--- config.mk ---
export PLATFORM = asap7
export DESIGN_NAME = speed_report_tx
export DESIGN_NICKNAME = d
export VERILOG_FILES = /design/src/rtl/speed_report_tx.sv
export SDC_FILE = /design/constraint.sdc
export NUM_CORES = 1
export LEC_CHECK = 0
export BUFFER_PORTS_ARGS = -buffer_cell BUFx2_ASAP7_75t_R
export CAP_MARGIN = 20
export CORE_ASPECT_RATIO = 1.75
export CORE_MARGIN = 1
export CORE_UTILIZATION = 43
export CORNER = WC
export CTS_CLUSTER_SIZE = 12
export DETAILED_ROUTE_END_ITERATION = 16
export PLACE_DENSITY = 0.68
export SLEW_MARGIN = 10
export SYNTH_ARGS = -nofsm -noshare
export SYNTH_HDL_FRONTEND = slang
export SYNTH_SLANG_ARGS = --single-unit
--- constraint.sdc ---
# times in ps, capacitances in fF
create_clock -name clk -period 1380 [get_ports clk]
set_input_delay 276 -clock clk [delete_from_list [all_inputs] [get_ports clk]]
set_output_delay 276 -clock clk [all_outputs]
set_load 1 [all_outputs]
--- src/rtl/speed_report_tx.sv ---
// Formats each done-captured speed as five ASCII digits + CR LF over a UART line; start bit leaves 16 cycles after done (width 14).
// No flow control: done while busy is dropped with an overrun pulse. Define SPEED_TX_PARITY_EN for an even-parity bit per frame.
module speed_report_tx #(
  parameter int SYS_FREQ    = 50000000,
  parameter int BAUD        = 9600,
  parameter int WIDTH_SPEED = 14
) (
  input  logic                   clk,
  input  logic                   reset_n,
  input  logic [WIDTH_SPEED-1:0] speed,
  input  logic                   done,
  output logic                   serial_data_out,
  output logic                   busy,
  output logic                   overrun
);

  localparam int BIT_TICKS = SYS_FREQ / BAUD;
  localparam int TW        = $clog2(BIT_TICKS + 1);
  localparam logic [TW-1:0] TICK_RELOAD = TW'(BIT_TICKS - 1);
  localparam logic [4:0]    CONV_LAST   = 5'(WIDTH_SPEED - 1);
`ifdef SPEED_TX_PARITY_EN
  localparam logic [3:0]    FRAME_BITS  = 4'd11;
`else
  localparam logic [3:0]    FRAME_BITS  = 4'd10;
`endif

  typedef enum logic [1:0] {IDLE, CONV, SEND} state_t;

  state_t                 r_state;
  state_t                 w_next;
  logic [WIDTH_SPEED-1:0] r_bin;
  logic [19:0]            r_bcd;
  logic [19:0]            w_adj;
  logic [4:0]             r_conv_cnt;
  logic [TW-1:0]          r_tick;
  logic [3:0]             r_bit;
  logic [2:0]             r_byte;
  logic [7:0]             w_data;
  logic [2:0]             w_bidx;
  logic                   w_bit_val;
  logic                   w_last;
  logic                   r_tx;
  logic                   r_busy;
  logic                   r_overrun;

  function automatic logic [19:0] dd_adjust(input logic [19:0] b);
    logic [3:0] d;
    dd_adjust = b;
    for (int i = 0; i < 5; i++) begin
      d = b[4*i +: 4];
      dd_adjust[4*i +: 4] = (d >= 4'd5) ? d + 4'd3 : d;
    end
  endfunction

  assign w_adj  = dd_adjust(r_bcd);
  assign w_bidx = 3'(r_bit - 4'd1);
  // r_bit == FRAME_BITS means the previous frame's stop bit has just completed.
  assign w_last = (r_state == SEND) && (r_tick == '0) && (r_bit == FRAME_BITS) && (r_byte == 3'd6);

  always_comb begin
    w_data = 8'h0A;
    case (r_byte)
      3'd0:    w_data = {4'h3, r_bcd[19:16]};
      3'd1:    w_data = {4'h3, r_bcd[15:12]};
      3'd2:    w_data = {4'h3, r_bcd[11:8]};
      3'd3:    w_data = {4'h3, r_bcd[7:4]};
      3'd4:    w_data = {4'h3, r_bcd[3:0]};
      3'd5:    w_data = 8'h0D;
      default: w_data = 8'h0A;
    endcase
  end

  always_comb begin
    w_bit_val = 1'b1;
    if (r_bit == 4'd0)
      w_bit_val = 1'b0;
    else if (r_bit <= 4'd8)
      w_bit_val = w_data[w_bidx];
`ifdef SPEED_TX_PARITY_EN
    else if (r_bit == 4'd9)
      w_bit_val = ^w_data;
`endif
  end

  always_comb begin
    w_next = r_state;
    case (r_state)
      IDLE:    if (done) w_next = CONV;
      CONV:    if (r_conv_cnt == CONV_LAST) w_next = SEND;
      SEND:    if (w_last) w_next = IDLE;
      default: w_next = IDLE;
    endcase
  end

  always_ff @(posedge clk) begin
    if (!reset_n) r_state <= IDLE;
    else          r_state <= w_next;
  end

  always_ff @(posedge clk) begin
    if (!reset_n) begin
      r_bin      <= '0;
      r_bcd      <= '0;
      r_conv_cnt <= '0;
      r_tick     <= '0;
      r_bit      <= '0;
      r_byte     <= '0;
      r_tx       <= 1'b1;
      r_busy     <= 1'b0;
      r_overrun  <= 1'b0;
    end else begin
      r_overrun <= done && (r_state != IDLE);
      r_busy    <= (w_next != IDLE);
      case (r_state)
        IDLE: begin
          r_tx <= 1'b1;
          if (done) begin
            r_bin      <= speed;
            r_bcd      <= '0;
            r_conv_cnt <= '0;
          end
        end
        CONV: begin
          {r_bcd, r_bin} <= {w_adj, r_bin} << 1;
          r_conv_cnt     <= r_conv_cnt + 5'd1;
          // One spare cycle before the first start bit keeps the byte mux settled.
          if (r_conv_cnt == CONV_LAST) begin
            r_tick <= TW'(1);
            r_bit  <= 4'd0;
            r_byte <= 3'd0;
          end
        end
        SEND: begin
          if (r_tick != '0) begin
            r_tick <= r_tick - TW'(1);
          end else begin
            r_tick <= TICK_RELOAD;
            if (r_bit == FRAME_BITS) begin
              if (r_byte == 3'd6) begin
                r_tx <= 1'b1;
              end else begin
                r_byte <= r_byte + 3'd1;
                r_tx   <= 1'b0;
                r_bit  <= 4'd1;
              end
            end else begin
              r_tx  <= w_bit_val;
              r_bit <= r_bit + 4'd1;
            end
          end
        end
        default: r_tx <= 1'b1;
      endcase
    end
  end

  assign serial_data_out = r_tx;
  assign busy            = r_busy;
  assign overrun         = r_overrun;

endmodule
==> out/qor.csv, run 1 <==
metric;value;unit
fin_util;47.3;%
synth_top_area_share;33.7;%
holdPathEnd;r_bin[2];
diodes;0;
num-fill-cells;658;
drive_gt1_share;32.7;%
synth_area_leaders;DFFHQNx1 34%, OA21x2 6.6%, AO21x1 6.3%;
multi_input_area;31.6;sq um
critPathMaxFanout;17;
cts_resized;0;
avgViaCountPerCell;6.90;
r2r-end;r_byte[2];
postRouteAntennaNets;0;
finalClockSkew;6.90;ps
outcome;finished, final reports clean;
dieWidth;10.6;um
ys_ff_latch;64;
synthesis.instances;456;
power.density;1620;nW/um^2
highest_layer;M5;
cts_made_buffers;9;
worstSetupPathType;register to register;
syn2layout_area_growth;8.19;%
seq_area;18.7;sq um
drt_iter0_drc;77;
port_buffers;19;
nets;472;
die_y;17.0;um
synth.distinct_cells;32;
num_io_pins;20;
crit_path_end_kind;register;
maxCapViolations;0;
tns;0;ps
routed-wl-m3;548;um
worst_hold_startpoint;r_bin[2];
worst_pin_slew;211;ps
cts_buffer_depth;2;
initial_core_util;43.7;%
cp_data_arrival_time;659;ps
syn_area;55.3;sq um
dieArea;180;sq um
ff2ff_path_depth;7;
grt_usage;6.93;%
ctsHoldBuffers;0;
core;127;sq um
holdCritPathClass;register to register;
wl_m2;347;um
route.m4.wl;54;um
fmax;1700;MHz
relSlewSlack;34.0;%
grt_pass1_wl;1.63;mm
ir_drop;0.548;mV
insertion_delay;91;ps
period_share;42.6;%
vias;3925;
p_leak;811;nW
grt.overflow.total;0;
yosys_warnings;1;
crit_required;1451;ps
holdPathStages;1;
fin_crit;587;ps
clock_sinks;64;
grt_max_degree;34;
wl_per_cell;1.72;um
critPathLaunchType;register;
drt-pass1-iter-count;2;
hold_violations;0;
ys_seq_area_share;33.7;%
row_count;55;
timing.rr.start;r_state[1];
avgSynthCellArea;0.121;sq um
syn_nets;473;
cts_tree;done;
ctsRootBufferMaster;BUFx4;
wirelength;978;um
yosys.area.top_type;DFFHQNx1;
dpl.hpwl;697;um
clk_pin_slew_worst_paths;36;ps
finalSetupViolCount;0;
gp_congestion;0.537;
cts.repair_timing.setup_buffer_count;0;
maxSlewViolCount;0;
htreeDepth;3;
grt_pass1_vias;3777;
rsz0062_at_grt;false;
route.detailed.drc;0;
ff2ff_setup_slack;793;ps
-- state kept, by name, indices dropped and copies added (netlist names) --
signal and count:
serial_data_out 1, r_byte 3, r_conv_cnt 5, r_bcd 20, r_state 2, r_tick 13
overrun 1, r_bin 14, r_bit 4, busy 1
-- layout by cell type, fill, tap and decap left out, types with 3 or more instances in the layout --
| cell | Yosys | layout |
|---|---|---|
| AND2x2 | 34 | 34 |
| AND3x1 | 26 | 26 |
| AND4x1 | 9 | 9 |
| AND4x2 | 3 | 3 |
| AO21x1 | 40 | 40 |
| AO221x1 | 3 | 3 |
| AO32x1 | 14 | 14 |
| AOI211x1 | 12 | 12 |
| AOI21x1 | 11 | 11 |
| BUFx2 | 30 | 24 |
| BUFx24 | 0 | 3 |
| BUFx4 | 0 | 9 |
| DFFHQNx1 | 64 | 64 |
| INVx1 | 47 | 47 |
| NAND2x1 | 32 | 32 |
| NOR2x1 | 21 | 21 |
| OA211x2 | 25 | 25 |
| OA21x2 | 36 | 36 |
| OAI21x1 | 7 | 7 |
| OAI22x1 | 4 | 4 |
| OR2x2 | 4 | 4 |
| OR3x1 | 10 | 10 |
| OR4x1 | 4 | 4 |
| XNOR2x2 | 6 | 6 |
-- area by class of cell --
type / instances / area share (%)
Clock buffer: 12 / 3.73
Clock inverter: 3 / 0.487
Inverter: 48 / 3.60
Multi-Input combinational cell: 308 / 52.7
Sequential cell: 64 / 31.2
Tap cell: 110 / 5.36
Timing Repair Buffer: 24 / 2.92
-- per-layer routing --
metal / GRT usage [%] / vias up
M5: 2.54 / 0
M7: 0 / -
M1: - / 1597
M2: 13.1 / 2155
M4: 1.73 / 26
M3: 16.0 / 147
M6: 0 / 0
-- report_power, final --
group | switching [mW] | internal [mW]
Sequential | 0.000763 | 0.0442
Combinational | 0.00379 | 0.00286
Clock | 0.0172 | 0.0273
-- cell families (layout without fill, tap and decap cells) --
logic type | after synthesis | count (layout) | share of synthesized area (%)
buffers and inverters | 84 | 87 | 9.22
xor gates and xnor gates | 6 | 6 | 1.74
DFF | 64 | 64 | 33.7
and+or+nand+nor | 146 | 146 | 23.7
AOI/OAI and AO/OA | 156 | 156 | 31.6
-- critical path: stages, from the launching register on --
cell      delay [ps]
DFFHQNx1         162
INVx1             71
NAND2x1           90
AO21x2            66
OA211x2           62
AND4x1            50
OA21x2            33
OA21x2            30
-- stage by stage --
stage / area (sq um) / std cells / hold slack [ps] / setup slack, ps / total power [mW]
6_report: 59.9 / 569 / 84.7 / 793 / 0.0969
2_1_floorplan: 55.3 / 456 / 81.0 / 889 / 0.0531
5_1_grt: 59.9 / 569 / 88.1 / 772 / 0.0990
3_3_place_gp: 57.4 / 554 / 84.4 / 769 / 0.0541
3_5_place_dp: 57.4 / 554 / 83.8 / 764 / 0.0541
4_1_cts: 59.9 / 569 / 85.4 / 798 / 0.0973
-- how the worst max path moves through the flow --
stage | startpoint | end | slack [ps]
floorplan | r_tick[1] | r_byte[2] | 889
global placement | done | r_conv_cnt[1] | 769
detailed placement | done | r_conv_cnt[1] | 764
CTS | r_state[1] | r_byte[2] | 798
global route | r_state[1] | r_byte[2] | 772
finish | r_state[1] | r_byte[2] | 793
-- cell usage after synthesis (all sizes together) --
cell,n
AND2,34
AND3,26
AND4,12
AND5,2
AO21,41
AO22,2
AO221,3
AO32,14
AOI21,11
AOI211,12
BUF,36
DFFHQN,64
INV,48
NAND2,32
NOR2,21
OA21,36
OA211,25
OA222,1
OAI21,7
OAI22,4
OR2,4
OR3,10
OR4,4
OR5,1
XNOR2,6
Power figures use the tool's default switching activity.
==> run 2, diff against run 1 <==
--- a/config.mk
+++ b/config.mk
@@ -5,6 +5,7 @@
 export SDC_FILE = /design/constraint.sdc
 export NUM_CORES = 1
 export LEC_CHECK = 0
+export ABC_AREA = 1
 export BUFFER_PORTS_ARGS = -buffer_cell BUFx2_ASAP7_75t_R
 export CAP_MARGIN = 20
 export CORE_ASPECT_RATIO = 1.75
@@ -13,7 +14,7 @@
 export CORNER = WC
 export CTS_CLUSTER_SIZE = 12
 export DETAILED_ROUTE_END_ITERATION = 16
-export PLACE_DENSITY = 0.68
+export PLACE_DENSITY = 0.71
 export SLEW_MARGIN = 10
 export SYNTH_ARGS = -nofsm -noshare
 export SYNTH_HDL_FRONTEND = slang
==> constraint.sdc (replaced) <==
# times in ps, capacitances in fF
create_clock -name clk -period 520 [get_ports clk]
set_input_delay 104 -clock clk [delete_from_list [all_inputs] [get_ports clk]]
set_output_delay 104 -clock clk [all_outputs]
set_load 1 [all_outputs]
==> run 2 against run 1 <==
Effect of this change:
- global-route usage shrank 0.11 points
- register-to-register slack worse by 770 ps
- synthesized cell count up 12%
- via count down 2.5%
- maximum frequency grew 18%
- clock skew down 0.89 ps
- critical path depth is 2 higher
- worst hold slack worse by 35 ps
- combinational power grew to 3.2 times the previous value
- critical path type unchanged
- critical endpoint is now r_byte[1]
==> out/qor.csv, run 2 <==
metric;value;unit;change
ctsHoldBuffers;0;;unchanged
synthesis.instances;510;;+12%
period_share;95.8;%;+53 points
tns;0;ps;unchanged
drt_iter0_drc;97;;+26%
dieArea;190;sq um;+5.6%
dp_slack;28.7;ps;-736 ps
final_cells;636;;+12%
synth_most_common_cell;NAND2x1;;
initial_core_util;43.6;%;-0.11 points
power.density;3960;nW/um^2;+140%
die_y;17.5;um;+2.9%
vias;3827;;-2.5%
wl_per_cell;1.56;um;-9.3%
crit_path_end_kind;register;;
finalClockSkew;6.01;ps;-0.889 ps
fin_util;47.6;%;+0.38 points
cts_resized;0;;unchanged
num-fill-cells;698;;+6.1%
worst_pin_slew;192;ps;-18.9 ps
route.detailed.drc;0;;unchanged
htreeDepth;3;;unchanged
fmax;2010;MHz;+18%
synth_top_area_share;31.6;%;-2.1 points
holdCritPathClass;primary input to register;;
relSlewSlack;39.9;%;+5.9 points
worstSetupPathType;register to register;;
fin_crit;498;ps;-89.2 ps
p_leak;809;nW;-0.25%
port_buffers;19;;unchanged
largest_register;r_bcd;;
rsz0062_at_grt;false;;
dieWidth;10.9;um;+2.6%
seq_area;18.7;sq um;unchanged
yosys.area.top_type;DFFHQNx1;;
largestRegisters;r_bcd: 20 flops, r_bin: 14 flops, r_tick: 13 flops;;
layout_commonest_cell;NAND2x1;;
syn_nets;527;;+11%
grt_pass1_wl;1.70;mm;+4.6%
row_count;57;;+3.6%
worst_slack;21.8;ps;-771 ps
avgSynthCellArea;0.116;sq um;-4.7%
synth-main-ff-cell;DFFHQNx1;;
postRouteAntennaNets;0;;unchanged
wirelength;992;um;+1.4%
ys_seq_area_share;31.6;%;-2.1 points
grt_usage;6.81;%;-0.11 points
grt.overflow.total;0;;unchanged
cp_data_arrival_time;567;ps;-92 ps
synth.distinct_cells;33;;+3.1%
syn2layout_area_growth;9.34;%;
nets;534;;+13%
synth_commonest_cells;84 x NAND2x1, 65 x INVx1, 64 x DFFHQNx1;;
clock_sinks;64;;unchanged
grt_max_degree;37;;+8.8%
hold_violations;0;;unchanged
syn_area;59.0;sq um;+6.6%
ir_drop;1.41;mV;+160%
layout_common_cells;84 x NAND2x1, 64 x INVx1, 64 x DFFHQNx1;;
critPathLaunchType;register;;
multi_input_area;34.3;sq um;+8.5%
insertion_delay;92;ps;about the same
synth_area_leaders;DFFHQNx1 32%, NAND2x1 12%, NOR2x1 8.0%;;
ys_ff_latch;64;;unchanged
drive_gt1_share;23.9;%;-8.7 points
power.switching;0.0607;mW;+180%
pwr-share-comb;9.1;%;+1.6 points
diodes;0;;unchanged
yosys_warnings;1;;unchanged
intPower;0.194;mW;+160%
num_io_pins;20;;unchanged
crit_required;589;ps;-862 ps
async_flop_share;0;%;unchanged
critPathMaxFanout;9;;-8
outcome;finished, final reports clean;;
p_sw_share;23.7;%;+1.3 points
p_seq_share;47.1;%;+0.5 points
core;135;sq um;+6.9%
cts.repair_timing.setup_buffer_count;0;;unchanged
pwr-share-clk;43.8;%;-2.1 points
clk_pin_slew_worst_paths;37;ps;about the same
ctsRootBufferMaster;BUFx4;;
avgViaCountPerCell;6.02;;-13%
grt_pass1_vias;3825;;+1.3%
finalSetupViolCount;0;;unchanged
cts_made_buffers;9;;unchanged
cts_tree;done;;
dp_cells;620;;+12%
maxSlewViolCount;0;;unchanged
cts_buffer_depth;2;;unchanged
largest_register_ffs;20;;unchanged
maxCapViolations;0;;unchanged
drt-pass1-iter-count;3;;+1
gp_congestion;0.558;;+3.9%
dpl.hpwl;755;um;+8.3%
run 2: changes by cell type in the layout (fill, tap and decap cells not counted), moves of 9 or more:
cell	previous run	this run
NAND2x1	32	84
NOR2x1	21	54
OA21x2	36	10
AOI21x1	11	31
INVx1	47	64
AND3x1	26	10
AOI211x1	12	1
NAND3x1	0	9
run 2: per-stage QoR:
| stage | hold WS, ps | cell area [sq um] | total power, mW |
|---|---|---|---|
| CTS | 46.8 | 64.5 | 0.257 |
| global route | 45.6 | 64.5 | 0.262 |
| finish | 49.4 | 64.5 | 0.256 |
| detailed placement | 100 | 62.1 | 0.148 |
| global placement | 100 | 62.1 | 0.148 |
| floorplan | 97.2 | 59.0 | 0.146 |
run 2: logic make-up after synthesis:
group	share of synthesized area, %
AO/OA/AOI/OAI	23.3
AND/OR/NAND/NOR	33.7
XOR/XNOR	1.09
flip-flops	31.6
buffers and inverters	10.3
run 2: final timing paths:
path / cells past startpoint / start / to / slack (ps)
worst max-delay path: 9 / r_tick[0] / r_byte[1] / 22
worst max register to register: 9 / r_tick[0] / r_byte[1] / 22
worst min register to register: 2 / r_bin[13] / r_bin[13] / 101
worst min-delay path: 3 / speed[13] / r_bin[13] / 49
run 2: cell type report:
class	count	share of cell area, %
tap	114	5.15
multi-input combinational	338	53.1
clock inverter	3	0.452
sequential	64	28.9
inverter	71	4.99
timing repair buffer	33	4.09
clock buffer	13	3.28
run 2: routing by layer:
| layer | track usage, % | wire length (um) | up-vias | part of all wire, % |
|---|---|---|---|---|
| M1 | - | - | 1645 | - |
| M2 | 12.6 | 351 | 2066 | 35 |
| M3 | 16.3 | 573 | 102 | 58 |
| M4 | 2.11 | 50 | 14 | 5.0 |
| M5 | 1.64 | 17 | 0 | 1.7 |
| M6 | 0 | 0 | 0 | 0 |
| M7 | 0 | 0 | - | 0 |
run 2: critical path, stage by stage (launching register included):
cell	delay, ps
DFFHQNx1	107
NAND2x2	46
NOR3x2	36
NAND3x2	36
NOR2x2	32
NAND3x2	28
OAI21x1	48
BUFx2	74
AO21x1	46
AOI21x1	19
run 2: power by group through the flow:
stage	Clock, mW	Sequential [mW]	Combinational [mW]
global placement	0	0.125	0.0231
floorplan	0	0.125	0.0207
CTS	0.113	0.121	0.0233
detailed placement	0	0.125	0.0233
finish	0.112	0.120	0.0232
global route	0.117	0.121	0.0246
==> run 3, diff against run 2 <==
--- a/config.mk
+++ b/config.mk
@@ -12,10 +12,9 @@
 export CORE_MARGIN = 1
 export CORE_UTILIZATION = 43
 export CORNER = WC
-export CTS_CLUSTER_SIZE = 12
+export CTS_CLUSTER_SIZE = 8
 export DETAILED_ROUTE_END_ITERATION = 16
-export PLACE_DENSITY = 0.71
-export SLEW_MARGIN = 10
+export SLEW_MARGIN = 20
 export SYNTH_ARGS = -nofsm -noshare
 export SYNTH_HDL_FRONTEND = slang
 export SYNTH_SLANG_ARGS = --single-unit
==> run 3 against run 2 <==
Effect of this change:
- final area about the same
- via count rose by 0.57%
- sequential power barely moved
- maximum frequency up 5.7%
- critical path type unchanged
- largest power group unchanged
==> out/qor.csv, run 3 (synthesis gave the netlist of run 2 again) <==
metric;value;unit;change
dieArea;190;sq um;unchanged
cts_buffer_depth;2;;unchanged
seq_area;18.7;sq um;unchanged
maxSlewViolCount;0;;unchanged
fin_area;64.6;sq um;about the same
nets;535;;+0.19%
critPathMostFrequentCell;NAND3x2;;
vias;3849;;+0.57%
route.detailed.drc;0;;unchanged
cts_made_buffers;9;;unchanged
grt.overflow.total;0;;unchanged
ctsHoldBuffers;0;;unchanged
multi_input_area;34.3;sq um;unchanged
wl_per_cell;1.62;um;+3.9%
power.density;3950;nW/um^2;-0.30%
crit_family;simple AND/OR/NAND/NOR gates;;
layout_commonest_cell;NAND2x1;;
outcome;finished, final reports clean;;
core;135;sq um;unchanged
worst_pin_slew;194;ps;+1.70 ps
critPathMaxFanout;9;;unchanged
ff2ff_setup_slack;49;ps;+27 ps
htreeDepth;3;;unchanged
max_stage_delay;106;ps;about the same
die_y;17.5;um;unchanged
worst_hold_startpoint;speed[13];;
dp_slack;54.0;ps;+25.3 ps
critPathBufInv;1;;unchanged
cts_resized;0;;unchanged
largest_register;r_bcd;;
ctsRootBufferMaster;BUFx4;;
clk_pin_slew_worst_paths;35;ps;-2 ps
crit_end;r_byte[2];;
grt_usage;6.91;%;+0.10 points
crit_chain;NAND2x2 > NOR3x2 > NAND3x2 > NOR2x2 > NAND3x2 > OAI21x1 > BUFx6f > AO21x1 > AOI21x1;;
ir_drop;1.39;mV;-1.5%
fin_crit;471;ps;-27.0 ps
period_share;90.6;%;-5.2 points
cts_tree;done;;
holdPathStages;3;;unchanged
insertion_delay;91;ps;-2 ps
avgViaCountPerCell;6.05;;+0.57%
holdCritPathClass;primary input to register;;
row_count;57;;unchanged
postPlaceCellArea;62.2;sq um;+0.14%
crit_path_end_kind;register;;
rsz0062_at_grt;false;;
postRouteAntennaNets;0;;unchanged
clock_sinks;64;;unchanged
grt_max_degree;37;;unchanged
gp_congestion;0.534;;-4.2%
largest_register_ffs;20;;unchanged
maxCapViolations;0;;unchanged
finalClockSkew;5.52;ps;-0.497 ps
diodes;0;;unchanged
ff2ff_path_depth;9;;unchanged
p_leak;813;nW;+0.52%
timing.rr.start;r_tick[0];;
critPathLaunchType;register;;
syn2layout_area_growth;9.39;%;about the same
tns;0;ps;unchanged
r2r-end;r_byte[2];;
crit_required;586;ps;-2 ps
wirelength;1.03;mm;+3.9%
cts.repair_timing.setup_buffer_count;0;;unchanged
fmax;2120;MHz;+5.7%
worstSetupPathType;register to register;;
dpl.hpwl;771;um;+2.1%
hold_violations;0;;unchanged
dieWidth;10.9;um;unchanged
num_io_pins;20;;unchanged
grt_pass1_vias;3797;;-0.73%
slowest_stage;DFFHQNx1;;
worst_slack;48.8;ps;+27.0 ps
drt-pass1-iter-count;3;;unchanged
crit_start;r_tick[0];;
layout_common_cells;84 x NAND2x1, 64 x INVx1, 64 x DFFHQNx1;;
cp_data_arrival_time;538;ps;-29 ps
relSlewSlack;39.4;%;-0.53 points
drt_iter0_drc;78;;-20%
port_buffers;19;;unchanged
finalSetupViolCount;0;;unchanged
grt_pass1_wl;1.72;mm;+1.1%
initial_core_util;43.6;%;unchanged
num-fill-cells;736;;+5.4%
drive_gt1_share;23.9;%;unchanged
largestRegisters;r_bcd: 20 flops, r_bin: 14 flops, r_tick: 13 flops;;
worst-path-stages;9;;unchanged
[run 3: changes by cell type in the layout (fill, tap and decap cells not counted), sizes merged]
cell and change:
BUF +1, INV -1
[run 3: worst register-to-register path: cells and delay by family (launching register included)]
kind | cells | stage delay [ps]
AOI/OAI and AO/OA | 3 | 109
DFF | 1 | 106
and+or+nand+nor | 5 | 179
buffers and inverters | 1 | 54
[run 3: how the worst min path moves through the flow]
stage / endpoint / slack (ps)
4_1_cts: r_bin[13] / 44
5_1_grt: r_bin[13] / 42
6_report: r_bin[13] / 47
2_1_floorplan: r_bin[13] / 97
3_3_place_gp: r_bin[13] / 100
3_5_place_dp: r_bin[13] / 102
[run 3: metal layers]
metal / part of all wire, % / track usage, % / routed length [um] / up-vias
M1: - / - / - / 1646
M2: 37 / 13.3 / 378 / 2090
M3: 57 / 16.1 / 590 / 99
M4: 4.3 / 1.84 / 44 / 14
M5: 1.7 / 1.90 / 18 / 0
M6: 0 / 0 / 0 / 0
M7: 0 / 0 / 0 / -
[run 3: where the power goes]
group,internal (mW),switching (mW)
Clock,0.0683,0.0436
Sequential,0.118,0.00235
Combinational,0.00959,0.0124
[run 3: area by class of cell]
type | count | area share, %
Timing Repair Buffer | 34 | 4.22
Multi-Input combinational cell | 338 | 53.1
Clock inverter | 2 | 0.226
Clock buffer | 13 | 3.41
Sequential cell | 64 | 28.9
Inverter | 71 | 4.99
Tap cell | 114 | 5.15
[run 3: through the flow]
stage | utilization (%) | hold slack [ps] | power (mW) | std cells
CTS | 47.7 | 44.0 | 0.257 | 636
global route | 47.7 | 42.4 | 0.262 | 636
finish | 47.7 | 46.8 | 0.255 | 636
detailed placement | 45.9 | 102 | 0.148 | 621
global placement | 45.9 | 100 | 0.148 | 621
floorplan | - | 97.2 | 0.146 | 510
